The PDK used here is IHP SG13G2 with a modified .lib file: the timing, capacitance and power values were changed, while the .lef, .gds and wire RC files are unchanged. All results below are for the modified .lib, and differ from what the original PDK gives.

$ cat src/rtl/inta_sequencer.sv
// inta_sequencer: fixed-priority, fully nested interrupt acknowledge sequencer.
//
// Ports:
//   clk            clock; all state updates on its rising edge
//   reset          synchronous active-high reset
//   ir[7:0]        level-sensitive interrupt requests IR7..IR0
//   imr[7:0]       interrupt mask, 1 masks the corresponding IR
//   icw2_base[4:0] vector bits T7..T3
//   inta           one-cycle strobe per CPU INTA pulse (already synchronised)
//   eoi            one-cycle EOI command strobe
//   eoi_specific   1 = specific EOI, 0 = non-specific EOI
//   eoi_level[2:0] level cleared by a specific EOI
//   int_out        registered interrupt request to the CPU
//   irr[7:0]       interrupt request register
//   isr[7:0]       in-service register
//   vector[7:0]    interrupt vector, holds its value between acknowledges
//   vector_valid   one-cycle qualifier for vector
//
// Build option: define INTA_SEQ_AUTO_EOI_EN to clear the served in-service
// bit automatically on the second INTA.
module inta_sequencer #(
    parameter int ACK_TIMEOUT = 255
) (
    input  logic       clk,
    input  logic       reset,
    input  logic [7:0] ir,
    input  logic [7:0] imr,
    input  logic [4:0] icw2_base,
    input  logic       inta,
    input  logic       eoi,
    input  logic       eoi_specific,
    input  logic [2:0] eoi_level,
    output logic       int_out,
    output logic [7:0] irr,
    output logic [7:0] isr,
    output logic [7:0] vector,
    output logic       vector_valid
);

`ifdef INTA_SEQ_AUTO_EOI_EN
    localparam bit AUTO_EOI = 1'b1;
`else
    localparam bit AUTO_EOI = 1'b0;
`endif

    typedef enum logic [1:0] {IDLE, REQ, ACK1} state_t;

    state_t     state_q, state_d;
    logic [7:0] irr_q, isr_q, vector_q, vector_d, cnt_q, cnt_d;
    logic [2:0] level_q, level_d;
    logic       owned_q, owned_d, vv_q, vv_d, int_out_q;
    logic       cand_vld, blocked;
    logic [2:0] cand_idx;
    logic [7:0] ack_set, seq_clr, eoi_clr, lvl_mask;

    // Lowest-index unmasked request with no in-service bit at or below it.
    always_comb begin
        cand_vld = 1'b0;
        cand_idx = 3'd0;
        blocked  = 1'b0;
        for (int i = 0; i < 8; i++) begin
            blocked = blocked | isr_q[i];
            if (!cand_vld && !blocked && irr_q[i] && !imr[i]) begin
                cand_vld = 1'b1;
                cand_idx = 3'(i);
            end
        end
    end

    assign lvl_mask = 8'd1 << level_q;

    // Non-specific EOI isolates the lowest set in-service bit.
    assign eoi_clr = !eoi ? 8'd0 :
                     eoi_specific ? (8'd1 << eoi_level) : (isr_q & (~isr_q + 8'd1));

    always_comb begin
        state_d  = state_q;
        level_d  = level_q;
        cnt_d    = cnt_q;
        owned_d  = owned_q;
        vector_d = vector_q;
        vv_d     = 1'b0;
        ack_set  = 8'd0;
        seq_clr  = 8'd0;
        case (state_q)
            IDLE: state_d = cand_vld ? REQ : IDLE;
            REQ: begin
                if (inta) begin
                    // No candidate left at acknowledge time: spurious, level 7.
                    state_d = ACK1;
                    level_d = cand_vld ? cand_idx : 3'd7;
                    owned_d = cand_vld;
                    ack_set = cand_vld ? (8'd1 << cand_idx) : 8'd0;
                    cnt_d   = 8'd0;
                end else if (!cand_vld) begin
                    state_d = IDLE;
                end
            end
            ACK1: begin
                if (inta) begin
                    state_d  = IDLE;
                    vector_d = {icw2_base, level_q};
                    vv_d     = 1'b1;
                    seq_clr  = (AUTO_EOI && owned_q) ? lvl_mask : 8'd0;
                end else begin
                    cnt_d = cnt_q + 8'd1;
                    if (cnt_d == 8'(ACK_TIMEOUT)) begin
                        state_d = IDLE;
                        seq_clr = owned_q ? lvl_mask : 8'd0;
                    end
                end
            end
            default: state_d = IDLE;
        endcase
    end

    always_ff @(posedge clk) begin
        if (reset) begin
            state_q   <= IDLE;
            irr_q     <= 8'd0;
            isr_q     <= 8'd0;
            vector_q  <= 8'd0;
            cnt_q     <= 8'd0;
            level_q   <= 3'd0;
            owned_q   <= 1'b0;
            vv_q      <= 1'b0;
            int_out_q <= 1'b0;
        end else begin
            state_q   <= state_d;
            irr_q     <= ir & ~ack_set;
            // An acknowledge set overrides any clear aimed at the same bit.
            isr_q     <= (isr_q & ~eoi_clr & ~seq_clr) | ack_set;
            vector_q  <= vector_d;
            cnt_q     <= cnt_d;
            level_q   <= level_d;
            owned_q   <= owned_d;
            vv_q      <= vv_d;
            int_out_q <= (state_d == REQ);
        end
    end

    assign int_out      = int_out_q;
    assign irr          = irr_q;
    assign isr          = isr_q;
    assign vector       = vector_q;
    assign vector_valid = vv_q;

endmodule
$ cat config.mk
export PLATFORM = ihp-sg13g2
export DESIGN_NAME = inta_sequencer
export DESIGN_NICKNAME = d
export VERILOG_FILES = /design/src/rtl/inta_sequencer.sv
export SDC_FILE = /design/constraint.sdc
export NUM_CORES = 1
export LEC_CHECK = 0
export BUFFER_PORTS_ARGS = -buffer_cell sg13g2_buf_2
export CORE_MARGIN = 20
export CORE_UTILIZATION = 50
export CTS_CLUSTER_SIZE = 8
export DETAILED_ROUTE_END_ITERATION = 8
export LIB_FILES = /design/modified/sg13g2_stdcell_typ_1p20V_25C.lib
export PLACE_DENSITY = 0.85
export SYNTH_ARGS = -nofsm -noshare
export SYNTH_HDL_FRONTEND = slang
export SYNTH_SLANG_ARGS = --single-unit
$ cat constraint.sdc
create_clock -name clk -period 1.3 [get_ports clk]
set_input_delay 0.26 -clock clk [delete_from_list [all_inputs] [get_ports clk]]
set_output_delay 0.26 -clock clk [all_outputs]
set_load 0.02 [all_outputs]
$ cat ihp-sg13g2_excerpts/config.mk
# Some lines of ihp-sg13g2/config.mk
# A value set with ?= is a default, which the design's own settings replace.
export DONT_USE_CELLS += \
sg13g2_lgcp_1 \
sg13g2_sighold \
sg13g2_slgcp_1 \
sg13g2_dfrbp_2
export IO_PLACER_V ?= Metal2
export IO_PLACER_H ?= Metal3
export CORE_MARGIN ?= 17.5
export PLACE_DENSITY ?= 0.65
export MIN_ROUTING_LAYER    ?= Metal2
export MAX_ROUTING_LAYER    ?= Metal5
$ cat ihp-sg13g2_excerpts/tech.lef
# Some lines of ihp-sg13g2/lef/sg13g2_tech.lef
LAYER Metal2
  TYPE ROUTING ;
  DIRECTION VERTICAL ;
  PITCH 0.48 ;
  WIDTH 0.20 ;
END Metal2
LAYER Metal3
  TYPE ROUTING ;
  DIRECTION HORIZONTAL ;
  PITCH 0.42 ;
  WIDTH 0.20 ;
END Metal3
LAYER Metal4
  TYPE ROUTING ;
  DIRECTION VERTICAL ;
  PITCH 0.48 ;
  WIDTH 0.20 ;
END Metal4
LAYER Metal5
  TYPE ROUTING ;
  DIRECTION HORIZONTAL ;
  PITCH 0.42 ;
  WIDTH 0.20 ;
END Metal5
# Some lines of ihp-sg13g2/lef/sg13g2_stdcell.lef
SITE CoreSite
  CLASS CORE ;
  SIZE 0.48 BY 3.78 ;
END CoreSite
$ cat ihp-sg13g2_excerpts/setRC.tcl
# Some lines of ihp-sg13g2/setRC.tcl
# kohm/um and pF/um, for estimates until the routed wires are extracted.
set_layer_rc -layer Metal2 -resistance 2.53519E-03 -capacitance 1.69121E-04
set_layer_rc -layer Metal3 -resistance 1.54329E-03 -capacitance 1.82832E-04
set_layer_rc -layer Metal4 -resistance 6.31424E-04 -capacitance 1.66454E-04
set_layer_rc -layer Metal5 -resistance 6.84051E-04 -capacitance 8.57431E-05
set_wire_rc -signal -resistance 2.07259E-03 -capacitance 1.73072E-04
set_wire_rc -clock -resistance 2.48603E-03 -capacitance 1.44812E-04
$ cat ihp-sg13g2_excerpts/modified/cells.lib
/* modified .lib: these are not the original PDK's values */
/* An excerpt, not the whole library; the values are the modified ones that the flow read. Cells:
   for some kinds of gate, the type with the most instances after synthesis (run 1). It also covers
   part of the worst setup path after synthesis (run 1). Some of that path's arcs have their delay
   table, with only the index points near the path's slews and loads. Where several tables fit an
   arc's edges, the slowest sets its delay; tables that set no delay on this path are left out.
   Further tables are examples, with their first few index points only. Other cells, attributes and
   tables are omitted. */
/* /design/modified/sg13g2_stdcell_typ_1p20V_25C.lib (modified) */
library (sg13g2_stdcell_typ_1p20V_25C) {
  delay_model : table_lookup;
  capacitive_load_unit (1,pf);
  leakage_power_unit : "1pW";
  time_unit : "1ns";
  voltage_unit : "1V";
  nom_voltage : 1.2;
  power_lut_template (POWER_7x7ds1) {
    variable_1 : input_transition_time;
    variable_2 : total_output_net_capacitance;
  }
  lu_table_template (TIMING_DELAY_7x7ds1) {
    variable_1 : input_net_transition;
    variable_2 : total_output_net_capacitance;
  }
  power_lut_template (passive_POWER_7x1ds1) {
    variable_1 : input_transition_time;
  }
  cell (sg13g2_a21oi_1) {
    area : 9.072;
    cell_leakage_power : 61.8176;
    pin (Y) {
      direction : "output";
      function : "!((A1*A2)+B1)";
      internal_power () {
        related_pin : "B1";
        rise_power (POWER_7x7ds1) {
          index_1 ("0.0186, 0.0966");
          index_2 ("0.001, 0.0234, 0.039");
          values ( \
            "0.00216068, 0.00259179, 0.00255202", \
            "0.00210341, 0.00235201, 0.00239829" \
          );
        }
      }
    }
    pin (A1) {
      direction : "input";
      capacitance : 0.00256183;
      rise_capacitance : 0.00253803;
      fall_capacitance : 0.00258563;
    }
    pin (A2) {
      direction : "input";
      capacitance : 0.00259207;
      rise_capacitance : 0.00263145;
      fall_capacitance : 0.00255269;
    }
    pin (B1) {
      direction : "input";
      capacitance : 0.00244655;
      rise_capacitance : 0.00250648;
      fall_capacitance : 0.00238662;
    }
  }
  cell (sg13g2_a221oi_1) {
    area : 14.5152;
    pin (Y) {
      direction : "output";
      function : "!((A1*A2)+(B1*B2)+C1)";
      timing () {
        related_pin : "C1";
        timing_sense : negative_unate;
        timing_type : combinational;
        when : "(!A1 * !A2 * B1 * !B2)";
        cell_rise (TIMING_DELAY_7x7ds1) {
          index_1 ("0.0186, 0.0966");
          index_2 ("0.001, 0.0234");
          values ( \
            "0.0693524, 0.259789", \
            "0.101726, 0.296605" \
          );
        }
      }
    }
    pin (A1) {
      direction : "input";
      capacitance : 0.00252157;
      rise_capacitance : 0.00250006;
      fall_capacitance : 0.00254307;
    }
    pin (A2) {
      direction : "input";
      capacitance : 0.0025521;
      rise_capacitance : 0.00259315;
      fall_capacitance : 0.00251106;
    }
    pin (B1) {
      direction : "input";
      capacitance : 0.00248585;
      rise_capacitance : 0.00247878;
      fall_capacitance : 0.00249292;
    }
    pin (B2) {
      direction : "input";
      capacitance : 0.0025675;
      rise_capacitance : 0.00262246;
      fall_capacitance : 0.00251255;
    }
    pin (C1) {
      direction : "input";
      capacitance : 0.00242752;
      rise_capacitance : 0.00249336;
      fall_capacitance : 0.00236167;
    }
  }
  cell (sg13g2_and2_1) {
    area : 9.072;
    cell_leakage_power : 70.1811;
    pin (X) {
      direction : "output";
      function : "(A*B)";
      timing () {
        related_pin : "A";
        timing_sense : positive_unate;
        timing_type : combinational;
        cell_rise (TIMING_DELAY_7x7ds1) {
          index_1 ("0.0186, 0.0966");
          index_2 ("0.001, 0.0234");
          values ( \
            "0.0556899, 0.113469", \
            "0.0827292, 0.141326" \
          );
        }
      }
    }
    pin (A) {
      direction : "input";
      capacitance : 0.00239001;
      rise_capacitance : 0.00239171;
      fall_capacitance : 0.0023883;
    }
    pin (B) {
      direction : "input";
      capacitance : 0.00238395;
      rise_capacitance : 0.00243413;
      fall_capacitance : 0.00233378;
    }
  }
  cell (sg13g2_buf_1) {
    area : 7.2576;
    cell_leakage_power : 50.7458;
    pin (X) {
      direction : "output";
      function : "A";
    }
    pin (A) {
      direction : "input";
      capacitance : 0.00219549;
      rise_capacitance : 0.00222395;
      fall_capacitance : 0.00216703;
    }
  }
  cell (sg13g2_buf_2) {
    area : 9.072;
    pin (X) {
      direction : "output";
      function : "A";
      timing () {
        related_pin : "A";
        timing_sense : positive_unate;
        timing_type : combinational;
        cell_fall (TIMING_DELAY_7x7ds1) {
          index_1 ("0.0186, 0.0966");
          index_2 ("0.001, 0.0468, 0.078");
          values ( \
            "0.040902, 0.0821206, 0.105663", \
            "0.0652102, 0.1073, 0.130899" \
          );
        }
      }
    }
    pin (A) {
      direction : "input";
      capacitance : 0.00254068;
      rise_capacitance : 0.00258311;
      fall_capacitance : 0.00249825;
    }
  }
  cell (sg13g2_buf_4) {
    area : 14.5152;
    pin (X) {
      direction : "output";
      function : "A";
      timing () {
        related_pin : "A";
        timing_sense : positive_unate;
        timing_type : combinational;
        cell_rise (TIMING_DELAY_7x7ds1) {
          index_1 ("0.0186, 0.0966");
          index_2 ("0.001, 0.0936");
          values ( \
            "0.047478, 0.0981362", \
            "0.0754165, 0.126867" \
          );
        }
      }
    }
    pin (A) {
      direction : "input";
      capacitance : 0.00359109;
      rise_capacitance : 0.00374342;
      fall_capacitance : 0.00343876;
    }
  }
  cell (sg13g2_dfrbpq_1) {
    area : 48.9888;
    cell_leakage_power : 418.623;
    pin (Q) {
      direction : "output";
      function : "IQ";
      timing () {
        related_pin : "CLK";
        timing_sense : non_unate;
        timing_type : rising_edge;
        cell_rise (TIMING_DELAY_7x7ds1) {
          index_1 ("0.0186, 0.0966");
          index_2 ("0.001, 0.0234");
          values ( \
            "0.12036, 0.170598", \
            "0.14929, 0.199971" \
          );
        }
      }
    }
    pin (CLK) {
      direction : "input";
      capacitance : 0.0026312;
      rise_capacitance : 0.00282088;
      fall_capacitance : 0.00240989;
      internal_power () {
        rise_power (passive_POWER_7x1ds1) {
          index_1 ("0.0186, 0.0966, 0.174");
          values ( \
            "0.0107154, 0.0103407, 0.0103663" \
          );
        }
      }
    }
    pin (D) {
      direction : "input";
      capacitance : 0.00134864;
      rise_capacitance : 0.00133905;
      fall_capacitance : 0.00135823;
    }
    pin (RESET_B) {
      direction : "input";
      capacitance : 0.00483233;
      rise_capacitance : 0.00484176;
      fall_capacitance : 0.00482446;
    }
    ff (IQ,IQN) {
      clear : "RESET_B'";
      clocked_on : "CLK";
      next_state : "D";
    }
  }
  cell (sg13g2_inv_1) {
    area : 5.4432;
    cell_leakage_power : 57.3329;
    pin (Y) {
      direction : "output";
      function : "!(A)";
      timing () {
        related_pin : "A";
        timing_sense : negative_unate;
        timing_type : combinational;
        cell_rise (TIMING_DELAY_7x7ds1) {
          index_1 ("0.0186, 0.0966, 0.174");
          index_2 ("0.001, 0.0234, 0.039");
          values ( \
            "0.0141896, 0.0585789, 0.0884145", \
            "0.027485, 0.0878915, 0.118916", \
            "0.0341269, 0.111111, 0.145754" \
          );
        }
      }
    }
    pin (A) {
      direction : "input";
      capacitance : 0.00223661;
      rise_capacitance : 0.00227698;
      fall_capacitance : 0.00219625;
    }
  }
  cell (sg13g2_nand2_1) {
    area : 7.2576;
    cell_leakage_power : 70.6837;
    pin (Y) {
      direction : "output";
      function : "!(A*B)";
      internal_power () {
        related_pin : "B";
        rise_power (POWER_7x7ds1) {
          index_1 ("0.0186, 0.0966");
          index_2 ("0.001, 0.0234");
          values ( \
            "0.00237851, 0.00255841", \
            "0.00219249, 0.00239242" \
          );
        }
      }
    }
    pin (A) {
      direction : "input";
      capacitance : 0.00265506;
      rise_capacitance : 0.00269343;
      fall_capacitance : 0.00261668;
    }
    pin (B) {
      direction : "input";
      capacitance : 0.00273987;
      rise_capacitance : 0.00284835;
      fall_capacitance : 0.00263138;
    }
  }
  cell (sg13g2_nand3_1) {
    area : 9.072;
    pin (Y) {
      direction : "output";
      function : "!(A*B*C)";
      timing () {
        related_pin : "C";
        timing_sense : negative_unate;
        timing_type : combinational;
        cell_fall (TIMING_DELAY_7x7ds1) {
          index_1 ("0.0966, 0.174, 0.3294");
          index_2 ("0.001, 0.0234");
          values ( \
            "0.0547093, 0.147684", \
            "0.0659267, 0.165121", \
            "0.0813443, 0.194983" \
          );
        }
      }
    }
    pin (A) {
      direction : "input";
      capacitance : 0.00264939;
      rise_capacitance : 0.00268248;
      fall_capacitance : 0.0026163;
    }
    pin (B) {
      direction : "input";
      capacitance : 0.00276873;
      rise_capacitance : 0.00286572;
      fall_capacitance : 0.00267174;
    }
    pin (C) {
      direction : "input";
      capacitance : 0.00274084;
      rise_capacitance : 0.00285223;
      fall_capacitance : 0.00262944;
    }
  }
  cell (sg13g2_nor2_1) {
    area : 7.2576;
    cell_leakage_power : 59.7049;
    pin (Y) {
      direction : "output";
      function : "!(A+B)";
      timing () {
        related_pin : "A";
        timing_sense : negative_unate;
        timing_type : combinational;
        cell_rise (TIMING_DELAY_7x7ds1) {
          index_1 ("0.0186, 0.0966, 0.174");
          index_2 ("0.001, 0.0234");
          values ( \
            "0.0469816, 0.193667", \
            "0.0734839, 0.228525", \
            "0.0878842, 0.25894" \
          );
        }
      }
    }
    pin (A) {
      direction : "input";
      capacitance : 0.00258458;
      rise_capacitance : 0.00256035;
      fall_capacitance : 0.0026088;
    }
    pin (B) {
      direction : "input";
      capacitance : 0.0024812;
      rise_capacitance : 0.00254385;
      fall_capacitance : 0.00241854;
    }
  }
  cell (sg13g2_o21ai_1) {
    area : 9.072;
    cell_leakage_power : 68.3856;
    pin (Y) {
      direction : "output";
      function : "!((A1+A2)*B1)";
      timing () {
        related_pin : "A1";
        timing_sense : negative_unate;
        timing_type : combinational;
        cell_rise (TIMING_DELAY_7x7ds1) {
          index_1 ("0.0186, 0.0966");
          index_2 ("0.001, 0.0234");
          values ( \
            "0.0421101, 0.140885", \
            "0.0600694, 0.1613" \
          );
        }
      }
    }
    pin (A1) {
      direction : "input";
      capacitance : 0.00289953;
      rise_capacitance : 0.00297919;
      fall_capacitance : 0.00281987;
    }
    pin (A2) {
      direction : "input";
      capacitance : 0.00287292;
      rise_capacitance : 0.00303368;
      fall_capacitance : 0.00271215;
    }
    pin (B1) {
      direction : "input";
      capacitance : 0.00276028;
      rise_capacitance : 0.00283767;
      fall_capacitance : 0.00268289;
    }
  }
  cell (sg13g2_or3_1) {
    area : 12.7008;
    pin (X) {
      direction : "output";
      function : "(A+B+C)";
      timing () {
        related_pin : "C";
        timing_sense : positive_unate;
        timing_type : combinational;
        cell_fall (TIMING_DELAY_7x7ds1) {
          index_1 ("0.0186, 0.0966, 0.174");
          index_2 ("0.001, 0.0234");
          values ( \
            "0.104755, 0.174245", \
            "0.131414, 0.201509", \
            "0.152859, 0.22417" \
          );
        }
      }
    }
    pin (A) {
      direction : "input";
      capacitance : 0.00233481;
      rise_capacitance : 0.00234433;
      fall_capacitance : 0.00232529;
    }
    pin (B) {
      direction : "input";
      capacitance : 0.00227487;
      rise_capacitance : 0.00230794;
      fall_capacitance : 0.00224179;
    }
    pin (C) {
      direction : "input";
      capacitance : 0.00216277;
      rise_capacitance : 0.00224945;
      fall_capacitance : 0.0020761;
    }
  }
  cell (sg13g2_or4_1) {
    area : 14.5152;
    cell_leakage_power : 125.35;
    pin (X) {
      direction : "output";
      function : "(A+B+C+D)";
    }
    pin (A) {
      direction : "input";
      capacitance : 0.00232906;
      rise_capacitance : 0.00234092;
      fall_capacitance : 0.00231721;
    }
    pin (B) {
      direction : "input";
      capacitance : 0.00224744;
      rise_capacitance : 0.00227903;
      fall_capacitance : 0.00221585;
    }
    pin (C) {
      direction : "input";
      capacitance : 0.00221795;
      rise_capacitance : 0.00226383;
      fall_capacitance : 0.00217208;
    }
    pin (D) {
      direction : "input";
      capacitance : 0.00214406;
      rise_capacitance : 0.00223791;
      fall_capacitance : 0.00205021;
    }
  }
  cell (sg13g2_tiehi) {
    area : 7.2576;
    cell_leakage_power : 48.7755;
    pin (L_HI) {
      direction : "output";
      function : "1";
    }
  }
  cell (sg13g2_xor2_1) {
    area : 14.5152;
    cell_leakage_power : 107.194;
    pin (X) {
      direction : "output";
      function : "(A^B)";
      timing () {
        related_pin : "A";
        timing_sense : non_unate;
        timing_type : combinational;
        cell_rise (TIMING_DELAY_7x7ds1) {
          index_1 ("0.0186, 0.0966");
          index_2 ("0.001, 0.0234, 0.039");
          values ( \
            "0.0399338, 0.129654, 0.191102", \
            "0.0593909, 0.152162, 0.21381" \
          );
        }
      }
    }
    pin (A) {
      direction : "input";
      capacitance : 0.00448131;
      rise_capacitance : 0.00453465;
      fall_capacitance : 0.00442797;
    }
    pin (B) {
      direction : "input";
      capacitance : 0.00400578;
      rise_capacitance : 0.00406908;
      fall_capacitance : 0.00394247;
    }
  }
}
The following results are with the modified .lib, not the original.
# Word-level counts from Yosys, hierarchy flattened

Index checks and enable logic that the tools add are counted.
W data, S select, Z words.

Input bits: 29
Latch bits: 0
Bits in read-only memories: 0
Memories: 0
Register bits: 40
Output and inout bits: 26
Memory bits (writable): 0
Logic and storage cells: 124

Order comparisons: 0
Add/subtract/negate cells: 2
Bitwise gates (word level): 17
Mux-type cells: 35
Reductions and logical operators: 52
$mul: 0
Div/mod/pow operators: 0
Equality and inequality tests: 6
Shifts and indexed selects: 3

Operator list:

| operator              | number |
|---|---|
| $mux W8               | 11 |
| $and A8 B8 Y8         | 4 |
| $not A8 Y8            | 4 |
| $shl A1 B3 Y8 const A | 3 |
| $logic_and A1 B1 Y1   | 23 |
| $logic_not A1 Y1      | 23 |
| $mux W3               | 7 |
| $add A8 B1 Y8 const B | 2 |
| $pmux W8 S2           | 1 |
| $mux W1               | 11 |
| $eq A8 B8 Y1 const B  | 1 |
| $mux W2               | 4 |
| $or A8 B8 Y8          | 1 |
| $or A1 B1 Y1          | 7 |
| $pmux W2 S3           | 1 |
| $eq A2 B1 Y1 const B  | 2 |
| $ne A2 B2 Y1 const B  | 2 |
| $reduce_and A2 Y1     | 2 |
| $reduce_and A3 Y1     | 1 |
| $eq A2 B2 Y1 const B  | 1 |
| $logic_not A2 Y1      | 1 |
| $reduce_bool A2 Y1    | 1 |
| $reduce_or A2 Y1      | 1 |
| $not A1 Y1            | 1 |

# Longest topological paths before layout

Gate-level depths: netlist (run 1).

Depth in word-level cells: 45
Mapped depth: 7
Gate-level depth less buffers: 5

# Least setup slack after synthesis (run 1)

OpenSTA, ideal clock, no wires.

Path type: in2reg
Start: input port inta
End: register isr_q[4], in the netlist isr[4]
Path buffers: 2
Library setup time: 0.097 ns
Data required time: 1.203 ns
Stages: 7
Arrival time: 0.861 ns
Path slack: 0.342 ns
Path through: buf_4 -> nand3b_1 -> buf_2 -> a221oi_1 -> nand3_1 -> or3_1 -> a21oi_1

Longest elaborated chain between the ends: 5

Ends and longest elaborated chain:

| element              | RTL line | RTL |
|---|---|---|
| start, declared      | 29       | `input logic inta,` |
| $mux W8              | 100      | `if (inta) begin` |
| $mux W8              | 85       | `case (state_q)` |
| $not A8 Y8           | 132      | `isr_q <= (isr_q & ~eoi_clr & ~seq_clr) \| ack_set;` |
| $and A8 B8 Y8        | 132      |  |
| $or A8 B8 Y8 (*)     | 132      |  |
| end signal, assigned | 132      |  |
| end, declared        | 49       | `logic [7:0] irr_q, isr_q, vector_q, vector_d, cnt_q, cnt_d;` |

Mark *: on every way between the ends. The rest lies on a longest branch, timed or not.
A chain may end at the register's enable or synchronous reset.

# Final worst setup path (run 1)

Start: register isr_q[0], in the netlist isr[0]
End: register owned_q

Longest elaborated chain between the ends: 39

Ends and longest elaborated chain:

| element                          | RTL line | RTL |
|---|---|---|
| $logic_not A1 Y1                 | 63       | `if (!cand_vld && !blocked && irr_q[i] && !imr[i]) begin` |
| $logic_and A1 B1 Y1 (2 in a row) | 63       |  |
| $mux W1                          | 63       |  |
| $logic_not A1 Y1                 | 63       |  |
| $logic_and A1 B1 Y1 (3 in a row) | 63       |  |
| $mux W1                          | 63       |  |
| $logic_not A1 Y1                 | 63       |  |
| $logic_and A1 B1 Y1 (3 in a row) | 63       |  |
| (+12 left out)                   | --       |  |
| $logic_and A1 B1 Y1 (3 in a row) | 63       |  |
| $mux W1                          | 63       |  |
| $logic_not A1 Y1                 | 63       |  |
| $logic_and A1 B1 Y1 (3 in a row) | 63       |  |
| $mux W1                          | 63       |  |
| $logic_not A1 Y1                 | 63       |  |
| $logic_and A1 B1 Y1 (3 in a row) | 63       |  |
| $mux W1 (*)                      | 63       |  |
| end signal, assigned             | 136      | `owned_q <= owned_d;` |
| end, declared                    | 51       | `logic owned_q, owned_d, vv_q, vv_d, int_out_q;` |

Marked as above.

# Cells and area after synthesis (run 1), for the excerpt's cell types

Cells by type:

| library cell                  | number | area (µm²) |
|---|---|---|
| dfrbpq_1                      | 39     | 1,910.6 |
| a21oi_1                       | 30     | 272.2 |
| nand2_1                       | 28     | 203.2 |
| o21ai_1                       | 16     | 145.2 |
| nor2_1                        | 15     | 108.9 |
| and2_1                        | 14     | 127.0 |
| inv_1                         | 13     | 70.8 |
| nand3_1                       | 11     | 99.8 |
| buf_1                         | 9      | 65.3 |
| a221oi_1                      | 4      | 58.1 |
| xor2_1                        | 4      | 58.1 |
| or4_1                         | 2      | 29.0 |
| or3_1                         | 2      | 25.4 |
| buf_4                         | 1      | 14.5 |
| buf_2                         | 1      | 9.1 |
| tiehi                         | 1      | 7.3 |
| types not in the excerpt (16) | 72     | 776.4 |
| all cells                     | 262    | 3,980.7 |

# Worst setup path after synthesis (run 1), arc by arc

OpenSTA, ideal clock, no wires.

Path type: in2reg
Arrival at the input port: 0.2600 ns

Arcs:

| library cell | timing arc | edges        | input transition (ns) | load (pF) | arc delay (ns) |
|---|---|---|---|---|---|
| buf_4        | A -> X     | rise -> rise | 0.0000                | 0.0256    | 0.0542 |
| nand3b_1     | C -> Y     | rise -> fall | 0.0280                | 0.0025    | 0.0478 |
| buf_2        | A -> X     | fall -> fall | 0.0376                | 0.0254    | 0.0688 |
| a221oi_1     | C1 -> Y    | fall -> rise | 0.0344                | 0.0086    | 0.1411 |
| nand3_1      | C -> Y     | rise -> fall | 0.2023                | 0.0067    | 0.0948 |
| or3_1        | C -> X     | fall -> fall | 0.0618                | 0.0049    | 0.1317 |
| a21oi_1      | A1 -> Y    | fall -> rise | 0.0375                | 0.0013    | 0.0629 |

Arrival time: 0.8614 ns
Data required time: 1.2031 ns
Path slack: 0.3417 ns

The following results are with the modified .lib, not the original.
==> out/qor.txt, run 1 <==
Synth Flop Type = dfrbpq_1
fill count = 397
WL per Instance = 22.46 um
register bit total from synthesis = 39
IO Count = 55
hold_buf cts = 0
Slew HR = 0.8879
# DRC = 0
Metal2 WL = 4.417 mm
vias in the first global route = 2087
CTS resizes = 0
final worst slack = 222.8 ps
antenna violations before repair = 0
CP Capture Type = register
pwr dens = 500.3 mW/mm2
Initial Utilization = 0.5391
mapped cell area = 0.003981 mm2
crit start category = register
max-fanout violation count = 0
DR WL Metal3 = 3.526 mm
chip height = 129.2 um
post-CTS setup buffers = 0
register-to-register setup slack = 220 ps
final setup fails = 0
HP Class = in -> reg
Synth top cells by count = dfrbpq_1, a21oi_1, nand2_1
hpwl dp = 6.627 mm
Avg Cell Area, Syn = 15.19 um2
Place WS = 185.3 ps
share of cells above drive strength 1 = 0.2000
area taken by multi-input logic gates = 0.001903 mm2
port bufs = 54
fmax = 0.9284 GHz
Core Util, Final = 0.6614
vias per inst = 5.625
first-pass GRT wire length = 12.71 mm
DRT iter0 DRCs = 96
Final Max Slew Viols = 0
router iterations before antenna repair = 4
via count = 2053
Core Region = 0.007385 mm2
Yosys top cell area share = 0.4800
Post-DP Area = 0.004745 mm2
gr ovfl total = 0
Storage cell area = 0.001911 mm2
nets = 395
chip width = 129.2 um
CP Class = reg -> reg
P&R area growth vs syn = 22.70%
Worst Path Required = 1330 ps
Die ar. = 0.01670 mm2
largest net degree at the start of global routing = 9
worst-path cell chain = or4_1 -> nor2_2 -> nand4_1 -> and4_2 -> a221oi_1
TritonCTS clock tree = built
routability cong. = 0.4973
Yosys warnings = 1
Worst Tran Pin Value = 281.2 ps
Clock Tree Buf Depth = 2
CTS Sinks = 39
final instance area = 0.004884 mm2
fin crit period = 1077 ps
Setup Skew = 5.501 ps
most common cell in the netlist = dfrbpq_1
Metal4 WL = 240 um
Gate Count Post-Synth = 262
sequential-to-total area share from yosys stat = 0.4800
htree depth = 3
Clk Latency, worst-skew pair = 140 ps
CTS Buf Count = 9
worst-path fanout max = 8
Unique masters post-synth = 32
n_taps = 0
setup_tns = 0 ps
Placement Rows = 22
Diodes inserted = 0
largest cells by area after synthesis = dfrbpq_1, a21oi_1, nand2_1
outcome = finished, final reports clean
Post-DRT Antenna Nets = 0
GRT Util Overall = 0.06945
unrepaired setup endpoints after global routing = false
crit path DAT = 1110 ps
Max stage delay on crit path = 230 ps
clock root buffer master = buf_4
final wirelength = 8.199 mm
max-cap violation count = 0
VDD IR max = 5.625 mV
Final Hold Viols = 0
area leader, netlist = dfrbpq_1
Slowest cell on crit path = or4_1
Reg clk slew, reported paths = 30 ps
Tcrit/Tclk final = 0.8286
Static Leakage = 138.6 nW
-- through the flow --
step	power [W]	hold slack, ps	cells
after floorplan	0.001775	225.1	300
after global placement	0.001860	226.2	355
after detailed placement	0.001866	231.6	355
after CTS	0.002453	222.6	365
after global routing	0.002527	218.3	365
final	0.002444	229.2	365
-- final cells by class --
cell class / instances / area share
flip-flops and latches: 39 / 0.3912
repair buffers: 66 / 0.1181
clock buffers: 10 / 0.02860
multi-input cells: 198 / 0.3897
inverters: 13 / 0.01449
tie cells: 39 / 0.05795
-- path summary, 6_finish.rpt --
check | from | to | cells past startpoint
max | isr[0]$_SDFF_PP0_ | owned_q$_SDFFE_PP0P_ | 5
min | ir[3] | irr[3]$_SDFF_PP0_ | 3
max reg2reg | isr[0]$_SDFF_PP0_ | owned_q$_SDFFE_PP0P_ | 5
min reg2reg | vector[1]$_SDFFE_PP0P_ | vector[1]$_SDFFE_PP0P_ | 2
-- routing by layer --
layer | vias to the layer above | share of wire | track usage
Metal1 | 1109 | - | -
Metal2 | 902 | 0.54 | 0.1763
Metal3 | 39 | 0.43 | 0.1084
Metal4 | 3 | 0.029 | 0.001141
Metal5 | - | 0.0018 | 0
-- layout by cell type, fill, tap and decap left out, types with 13 or more instances in the layout --
cell type and instances:
a21oi_1 30, and2_1 14, buf_2 55, dfrbpq_1 39, inv_1 13, nand2_1 28, nand2b_1 13, nand4_1 15
nor2_1 15, o21ai_1 16, tiehi 39
-- worst max-delay path, delay by kind of cell (launching register included) --
kind	cells	cell delay, ps
DFF	1	180
and+or+nand+nor	4	670
AOI/OAI and AO/OA	1	130
-- flip-flops by register name (all words and copies together), names as in the netlist --
signal,count
irr,8
owned_q,1
vector,8
cnt_q,8
isr,8
level_q,3
state_q,2
vector_valid,1
-- cell families after synthesis --
| kind of cell | Yosys count | synth area share |
|---|---|---|
| simple gates | 140 | 0.3327 |
| compound gates | 54 | 0.1308 |
| flops | 39 | 0.4800 |
| buf+inv | 24 | 0.04011 |
| xor+xnor | 4 | 0.01459 |
| other cells | 1 | 0.001823 |
-- report_power, final --
part,switching [W],internal (W),total (W)
sequential,0.0000176,0.00162,0.00163
clock,0.000266,0.000321,0.000587
combinational,0.000121,0.000101,0.000223
total,0.000405,0.00204,0.00244
Power figures use the tool's default switching activity.
==> run 2, diff against run 1 <==
clock period = 1 ns   (was 1.3 ns; I/O delays follow)
The following results are with the modified .lib, not the original.
==> run 2 against run 1 <==
  * Die area is the same
  * Core utilization rose by 2.3 points
  * Worst hold slack got worse by 56 ps
  * Critical path type unchanged
  * Critical endpoint unchanged
  * Largest power group unchanged
  * Highest routed layer is now Metal4
==> out/qor.txt, run 2 (synthesis results as in run 1) <==
outcome = finished, final reports clean
Storage cell area = 0.001918 mm2 (+0.38%)
worst-path fanout max = 4 (-4)
Final Hold Viols = 0 (unchanged)
Final Max Slew Viols = 0 (unchanged)
CP startpoint = isr[3]$_SDFF_PP0_
GRT Util Overall = 0.07044 (+0.0009948)
placed insts = 363 (+2.3%)
chip height = 129.2 um (unchanged)
hpwl dp = 6.739 mm (+1.7%)
router iterations before antenna repair = 4 (unchanged)
Layout Cells excl Fill = 385 (+5.5%)
Setup Skew = 2.826 ps (-2.675 ps)
nets = 415 (+5.1%)
Post-DP Area = 0.004803 mm2 (+1.2%)
antenna violations before repair = 0 (unchanged)
Initial Utilization = 0.5391 (unchanged)
max-cap violation count = 0 (unchanged)
Slew HR = 0.9115 (+0.02365)
Static Leakage = 130.5 nW (-5.9%)
first-pass GRT wire length = 12.82 mm (+0.90%)
Tcrit/Tclk final = 0.9865 (+0.1579)
CP Capture Type = register
HP Class = in -> reg
Die ar. = 0.01670 mm2 (unchanged)
Core Region = 0.007385 mm2 (unchanged)
worst-path cell chain = or4_1 -> nor2_2 -> buf_1 -> buf_1 -> nand2_1 -> and4_2 -> a221oi_1
crit start category = register
Clock Tree Buf Depth = 2 (unchanged)
Placement Rows = 22 (unchanged)
Max stage delay on crit path = 230 ps (about the same)
final instance area = 0.005053 mm2 (+3.5%)
Worst Tran Pin Value = 221.9 ps (-59.31 ps)
Reg2Reg Depth = 7 (+2)
Worst R2R Start = isr[3]$_SDFF_PP0_
port bufs = 54 (unchanged)
IO Count = 55 (unchanged)
Post-DRT Antenna Nets = 0 (unchanged)
WL per Instance = 22.10 um (-1.6%)
vias per inst = 5.647 (+0.39%)
Clk Latency, worst-skew pair = 140 ps (about the same)
critical path endpoint = owned_q$_SDFFE_PP0P_
clock root buffer master = buf_4
fill count = 386 (-2.8%)
Worst Path Required = 1030 ps (-300 ps)
htree depth = 3 (unchanged)
fin crit period = 986.5 ps (-90.70 ps)
Slowest cell on crit path = or4_1
final setup fails = 0 (unchanged)
final wirelength = 8.508 mm (+3.8%)
max-fanout violation count = 0 (unchanged)
routability cong. = 0.4848 (-2.5%)
CTS Buf Count = 9 (unchanged)
# DRC = 0 (unchanged)
gr ovfl total = 0 (unchanged)
n_taps = 0 (unchanged)
area taken by multi-input logic gates = 0.001916 mm2 (+0.67%)
CP Class = reg -> reg
crit path DAT = 1020 ps (-90 ps)
TritonCTS clock tree = built
register-to-register setup slack = 10 ps (-210 ps)
Reg clk slew, reported paths = 30 ps (about the same)
reg2reg end = owned_q$_SDFFE_PP0P_
crit-path most repeated cell = buf_1
commonest non-fill, non-tap cell in the layout = buf_2
chip width = 129.2 um (unchanged)
largest net degree at the start of global routing = 9 (unchanged)
overall power = 0.003190 W (+31%)
VDD IR max = 4.444 mV (-21%)
unrepaired setup endpoints after global routing = true
Diodes inserted = 0 (unchanged)
via count = 2174 (+5.9%)
pwr dens = 631.2 mW/mm2 (+26%)
P&R area growth vs syn = 26.94%
share of cells above drive strength 1 = 0.2130 (+0.01299)
fmax = 1.014 GHz (+9.2%)
CTS Sinks = 39 (unchanged)
Core Util, Final = 0.6843 (+0.02285)
hold_buf cts = 0 (unchanged)
vias in the first global route = 2117 (+1.4%)
DRT iter0 DRCs = 89 (-7.3%)
commonest cells after routing, fill and taps aside = buf_2, tiehi, dfrbpq_1
==> run 2: cell count changes in the layout (fill, tap and decap cells not counted) <==
| cell | previous run | this run |
|---|---|---|
| dfrbpq_2 | 0 | 4 |
| buf_2 | 55 | 57 |
| nor2_2 | 3 | 5 |
| a21oi_2 | 0 | 1 |
| dfrbpq_1 | 39 | 35 |
| a21oi_1 | 30 | 29 |
| buf_1 | 12 | 30 |
| nor2_1 | 15 | 13 |
==> run 2: through the flow <==
step	hold WS (ps)	setup slack, ps	setup TNS [ps]
floorplan	225.1	72.11	0
global placement	225.8	44.86	0
detailed placement	234.9	-6.682	-6.682
CTS	169.9	3.040	0
global route	169.1	-46.07	-190.4
finish	173.1	13.52	0
==> run 2: worst min-delay path by stage <==
stage	startpoint	to	slack, ps	cells after the start
CTS	ir[7]	irr[7]$_SDFF_PP0_	170	3
global route	ir[7]	irr[7]$_SDFF_PP0_	170	3
detailed placement	vector[6]$_SDFFE_PP0P_	vector[6]$_SDFFE_PP0P_	230	2
global placement	vector[2]$_SDFFE_PP0P_	vector[2]$_SDFFE_PP0P_	230	2
floorplan	level_q[2]$_SDFFE_PP0P_	vector[2]$_SDFFE_PP0P_	230	2
finish	ir[7]	irr[7]$_SDFF_PP0_	170	3
==> run 2: critical path: cells and delay by family, from the launching register on <==
family          cells  cell delay, ps
compound gates      1             140
buf+inv             2             120
flops               1             150
simple gates        4             480
==> run 2: area by class of cell <==
type / instances / area share
Sequential cell: 39 / 0.3795
Multi-Input combinational cell: 198 / 0.3792
Timing Repair Buffer: 86 / 0.1436
Tie cell: 39 / 0.05601
Clock buffer: 10 / 0.02765
Inverter: 13 / 0.01400
==> run 2: metal layers <==
metal   wire [um]  GRT usage  up-vias
Metal3       3700     0.1104       67
Metal2       4551     0.1794      951
Metal5          0          0        -
Metal1          -          -     1156
Metal4        255          0        0
==> run 2: timing repair <==
action | in CTS | in global routing
setup endpoints to repair | 2 | 10
gates resized for setup | 0 | 8
pin swaps | 2 | 8
setup buffers | 5 | 7
==> run 2: power breakdown <==
group / total (W) / switching, W / internal [W]
Combinational: 0.000306 / 0.000163 / 0.000143
Clock: 0.000760 / 0.000343 / 0.000417
Sequential: 0.00212 / 0.0000209 / 0.00210
==> run 3, diff against run 2 <==
CELL_PAD_IN_SITES_DETAIL_PLACEMENT = 0   (was not set)
CELL_PAD_IN_SITES_GLOBAL_PLACEMENT = 1   (was not set)
CORE_MARGIN = not set   (was 20)
CORE_UTILIZATION = 42   (was 50)
PLACE_DENSITY = 0.9   (was 0.85)
The following results are with the modified .lib, not the original.
==> run 3 against run 2 <==
  * Total power barely moved
  * Global-route usage fell by 0.36 points
  * Fmax rose by 1.7%
  * Core utilization fell by 13 points
  * Clock power fell by 0.7%
  * Count of clock-buffer cells in the layout did not move
  * Register-to-register slack improved by 20 ps
  * First-iteration DRC count rose by 5.6%
  * Largest power group unchanged
  * Die area rose by 4.9%
==> out/qor.txt, run 3 (synthesis results as in run 1) <==
outcome = finished, final reports clean
chip width = 132.4 um (+2.4%)
final wirelength = 8.319 mm (-2.2%)
nets = 415 (unchanged)
Final Hold Viols = 0 (unchanged)
Slowest cell on crit path = or4_1
fin crit period = 970.2 ps (-16.27 ps)
commonest cells after routing, fill and taps aside = buf_2, tiehi, dfrbpq_1
htree depth = 3 (unchanged)
worst-path fanout max = 3 (-1)
max-fanout violation count = 0 (unchanged)
largest net degree at the start of global routing = 9 (unchanged)
first-pass GRT wire length = 13.02 mm (+1.5%)
hpwl dp = 6.745 mm (about the same)
Post-DP Area = 0.004826 mm2 (+0.49%)
Clk Latency, worst-skew pair = 140 ps (about the same)
Diodes inserted = 0 (unchanged)
hold_buf cts = 0 (unchanged)
Metal2 WL = 4.873 mm (+7.1%)
router iterations before antenna repair = 4 (unchanged)
max-cap violation count = 0 (unchanged)
gr ovfl total = 0 (unchanged)
Worst Path Required = 1050 ps (+20 ps)
Static Leakage = 215.5 nW (+65%)
unrepaired setup endpoints after global routing = true
CTS Buf Count = 9 (unchanged)
GRT Util Overall = 0.06683 (-0.003617)
chip height = 132.4 um (+2.4%)
n_taps = 0 (unchanged)
HP Class = in -> reg
crit path DAT = 1020 ps (about the same)
CP Class = reg -> reg
Max stage delay on crit path = 230 ps (about the same)
Setup Skew = 2.267 ps (-0.5591 ps)
Metal4 WL = 143 um (-44%)
port bufs = 54 (unchanged)
Slew HR = 0.9222 (+0.01065)
setup_tns = 0 ps (unchanged)
Post-DRT Antenna Nets = 0 (unchanged)
Reg clk slew, reported paths = 30 ps (about the same)
vias per inst = 5.483 (-2.9%)
TritonCTS clock tree = built
Clock Tree Buf Depth = 2 (unchanged)
crit-path leading delay family = simple AND/OR/NAND/NOR gates
Final Max Slew Viols = 0 (unchanged)
fmax = 1.031 GHz (+1.7%)
final instance area = 0.005066 mm2 (+0.25%)
P&R area growth vs syn = 27.26%
DRT iter0 DRCs = 94 (+5.6%)
IO Count = 55 (unchanged)
final setup fails = 0 (unchanged)
commonest non-fill, non-tap cell in the layout = buf_2
worst-path cell chain = or4_1 -> nor2_2 -> nand4_1 -> and4_2 -> buf_1 -> a21o_1
Placement Rows = 25 (+14%)
DR WL Metal3 = 3.302 mm (-11%)
via count = 2111 (-2.9%)
crit start category = register
Core Region = 0.009163 mm2 (+24%)
# DRC = 0 (unchanged)
Buf/Inv on CP = 1 (-1)
Worst Tran Pin Value = 195.2 ps (-26.70 ps)
clock root buffer master = buf_4
share of cells above drive strength 1 = 0.2182 (+0.005195)
CTS Sinks = 39 (unchanged)
WL per Instance = 21.61 um (-2.2%)
Die ar. = 0.01752 mm2 (+4.9%)
Tcrit/Tclk final = 0.9702 (-0.01627)
CP Capture Type = register
Initial Utilization = 0.4345 (-0.1046)
antenna violations before repair = 0 (unchanged)
pwr dens = 629.7 mW/mm2 (-0.24%)
vias in the first global route = 2123 (+0.28%)
VDD IR max = 8.075 mV (+82%)
routability cong. = 0.4519 (-6.8%)
run 3: changes by cell type in the layout (fill, tap and decap cells not counted):
| cell | previous run | this run |
|---|---|---|
| nor2b_2 | 0 | 1 |
| nand2b_2 | 0 | 1 |
| buf_2 | 57 | 58 |
| nand2b_1 | 13 | 12 |
| nor2_1 | 13 | 14 |
| buf_1 | 30 | 28 |
| dfrbpq_2 | 4 | 3 |
| buf_4 | 9 | 10 |
| nor2b_1 | 12 | 11 |
| dfrbpq_1 | 35 | 36 |
| nor2_2 | 5 | 4 |
run 3: per-stage QoR:
| step | hold WS (ps) | setup slack [ps] | total power [W] | util | instances |
|---|---|---|---|---|---|
| after global routing | 173.2 | -52.92 | 0.003316 | 0.5529 | 385 |
| after global placement | 225.1 | 42.05 | 0.002430 | 0.5267 | 366 |
| after CTS | 170.7 | 10.28 | 0.003195 | 0.5436 | 378 |
| final | 175.3 | 29.79 | 0.003190 | 0.5529 | 385 |
| after detailed placement | 233.2 | -10.03 | 0.002435 | 0.5267 | 366 |
| after floorplan | 225.1 | 72.11 | 0.002308 | - | 300 |
run 3: cell type report:
class,count,area [um2]
clock buffer,10,139.7
fill,560,4097
inverter,13,70.76
multi-input combinational,198,1921
sequential,39,1916
tie,39,283.0
timing repair buffer,86,734.8
run 3: metal layers:
metal	share of wire	up-vias	GRT usage
Metal5	0	-	0
Metal3	0.40	41	0.09297
Metal4	0.017	0	0
Metal1	-	1156	-
Metal2	0.59	914	0.1862
run 3: repair_timing:
item,in CTS,in global routing
pin swaps,2,10
setup endpoints to repair,2,6
gates cloned,0,0
resized for setup,0,9
setup buffers,2,7
run 3: path summary, 6_finish.rpt:
check,from,to,slack (ps),cells past startpoint
max,isr[1]$_SDFF_PP0_,isr[7]$_SDFF_PP0_,30,6
min,ir[7],irr[7]$_SDFF_PP0_,180,3
max reg2reg,isr[1]$_SDFF_PP0_,isr[7]$_SDFF_PP0_,30,6
min reg2reg,vector[0]$_SDFFE_PP0P_,vector[0]$_SDFFE_PP0P_,240,2
run 3: worst register-to-register path, delay by kind of cell, from the launching register on:
kind / cells / stage delay [ps]
and+or+nand+nor: 4 / 570
DFF: 1 / 140
AOI/OAI and AO/OA: 1 / 120
buffers and inverters: 1 / 60
run 3: power by group:
part / switching [W] / internal (W)
clock network: 0.000338 / 0.000416
logic: 0.000162 / 0.000148
registers: 0.0000222 / 0.00210
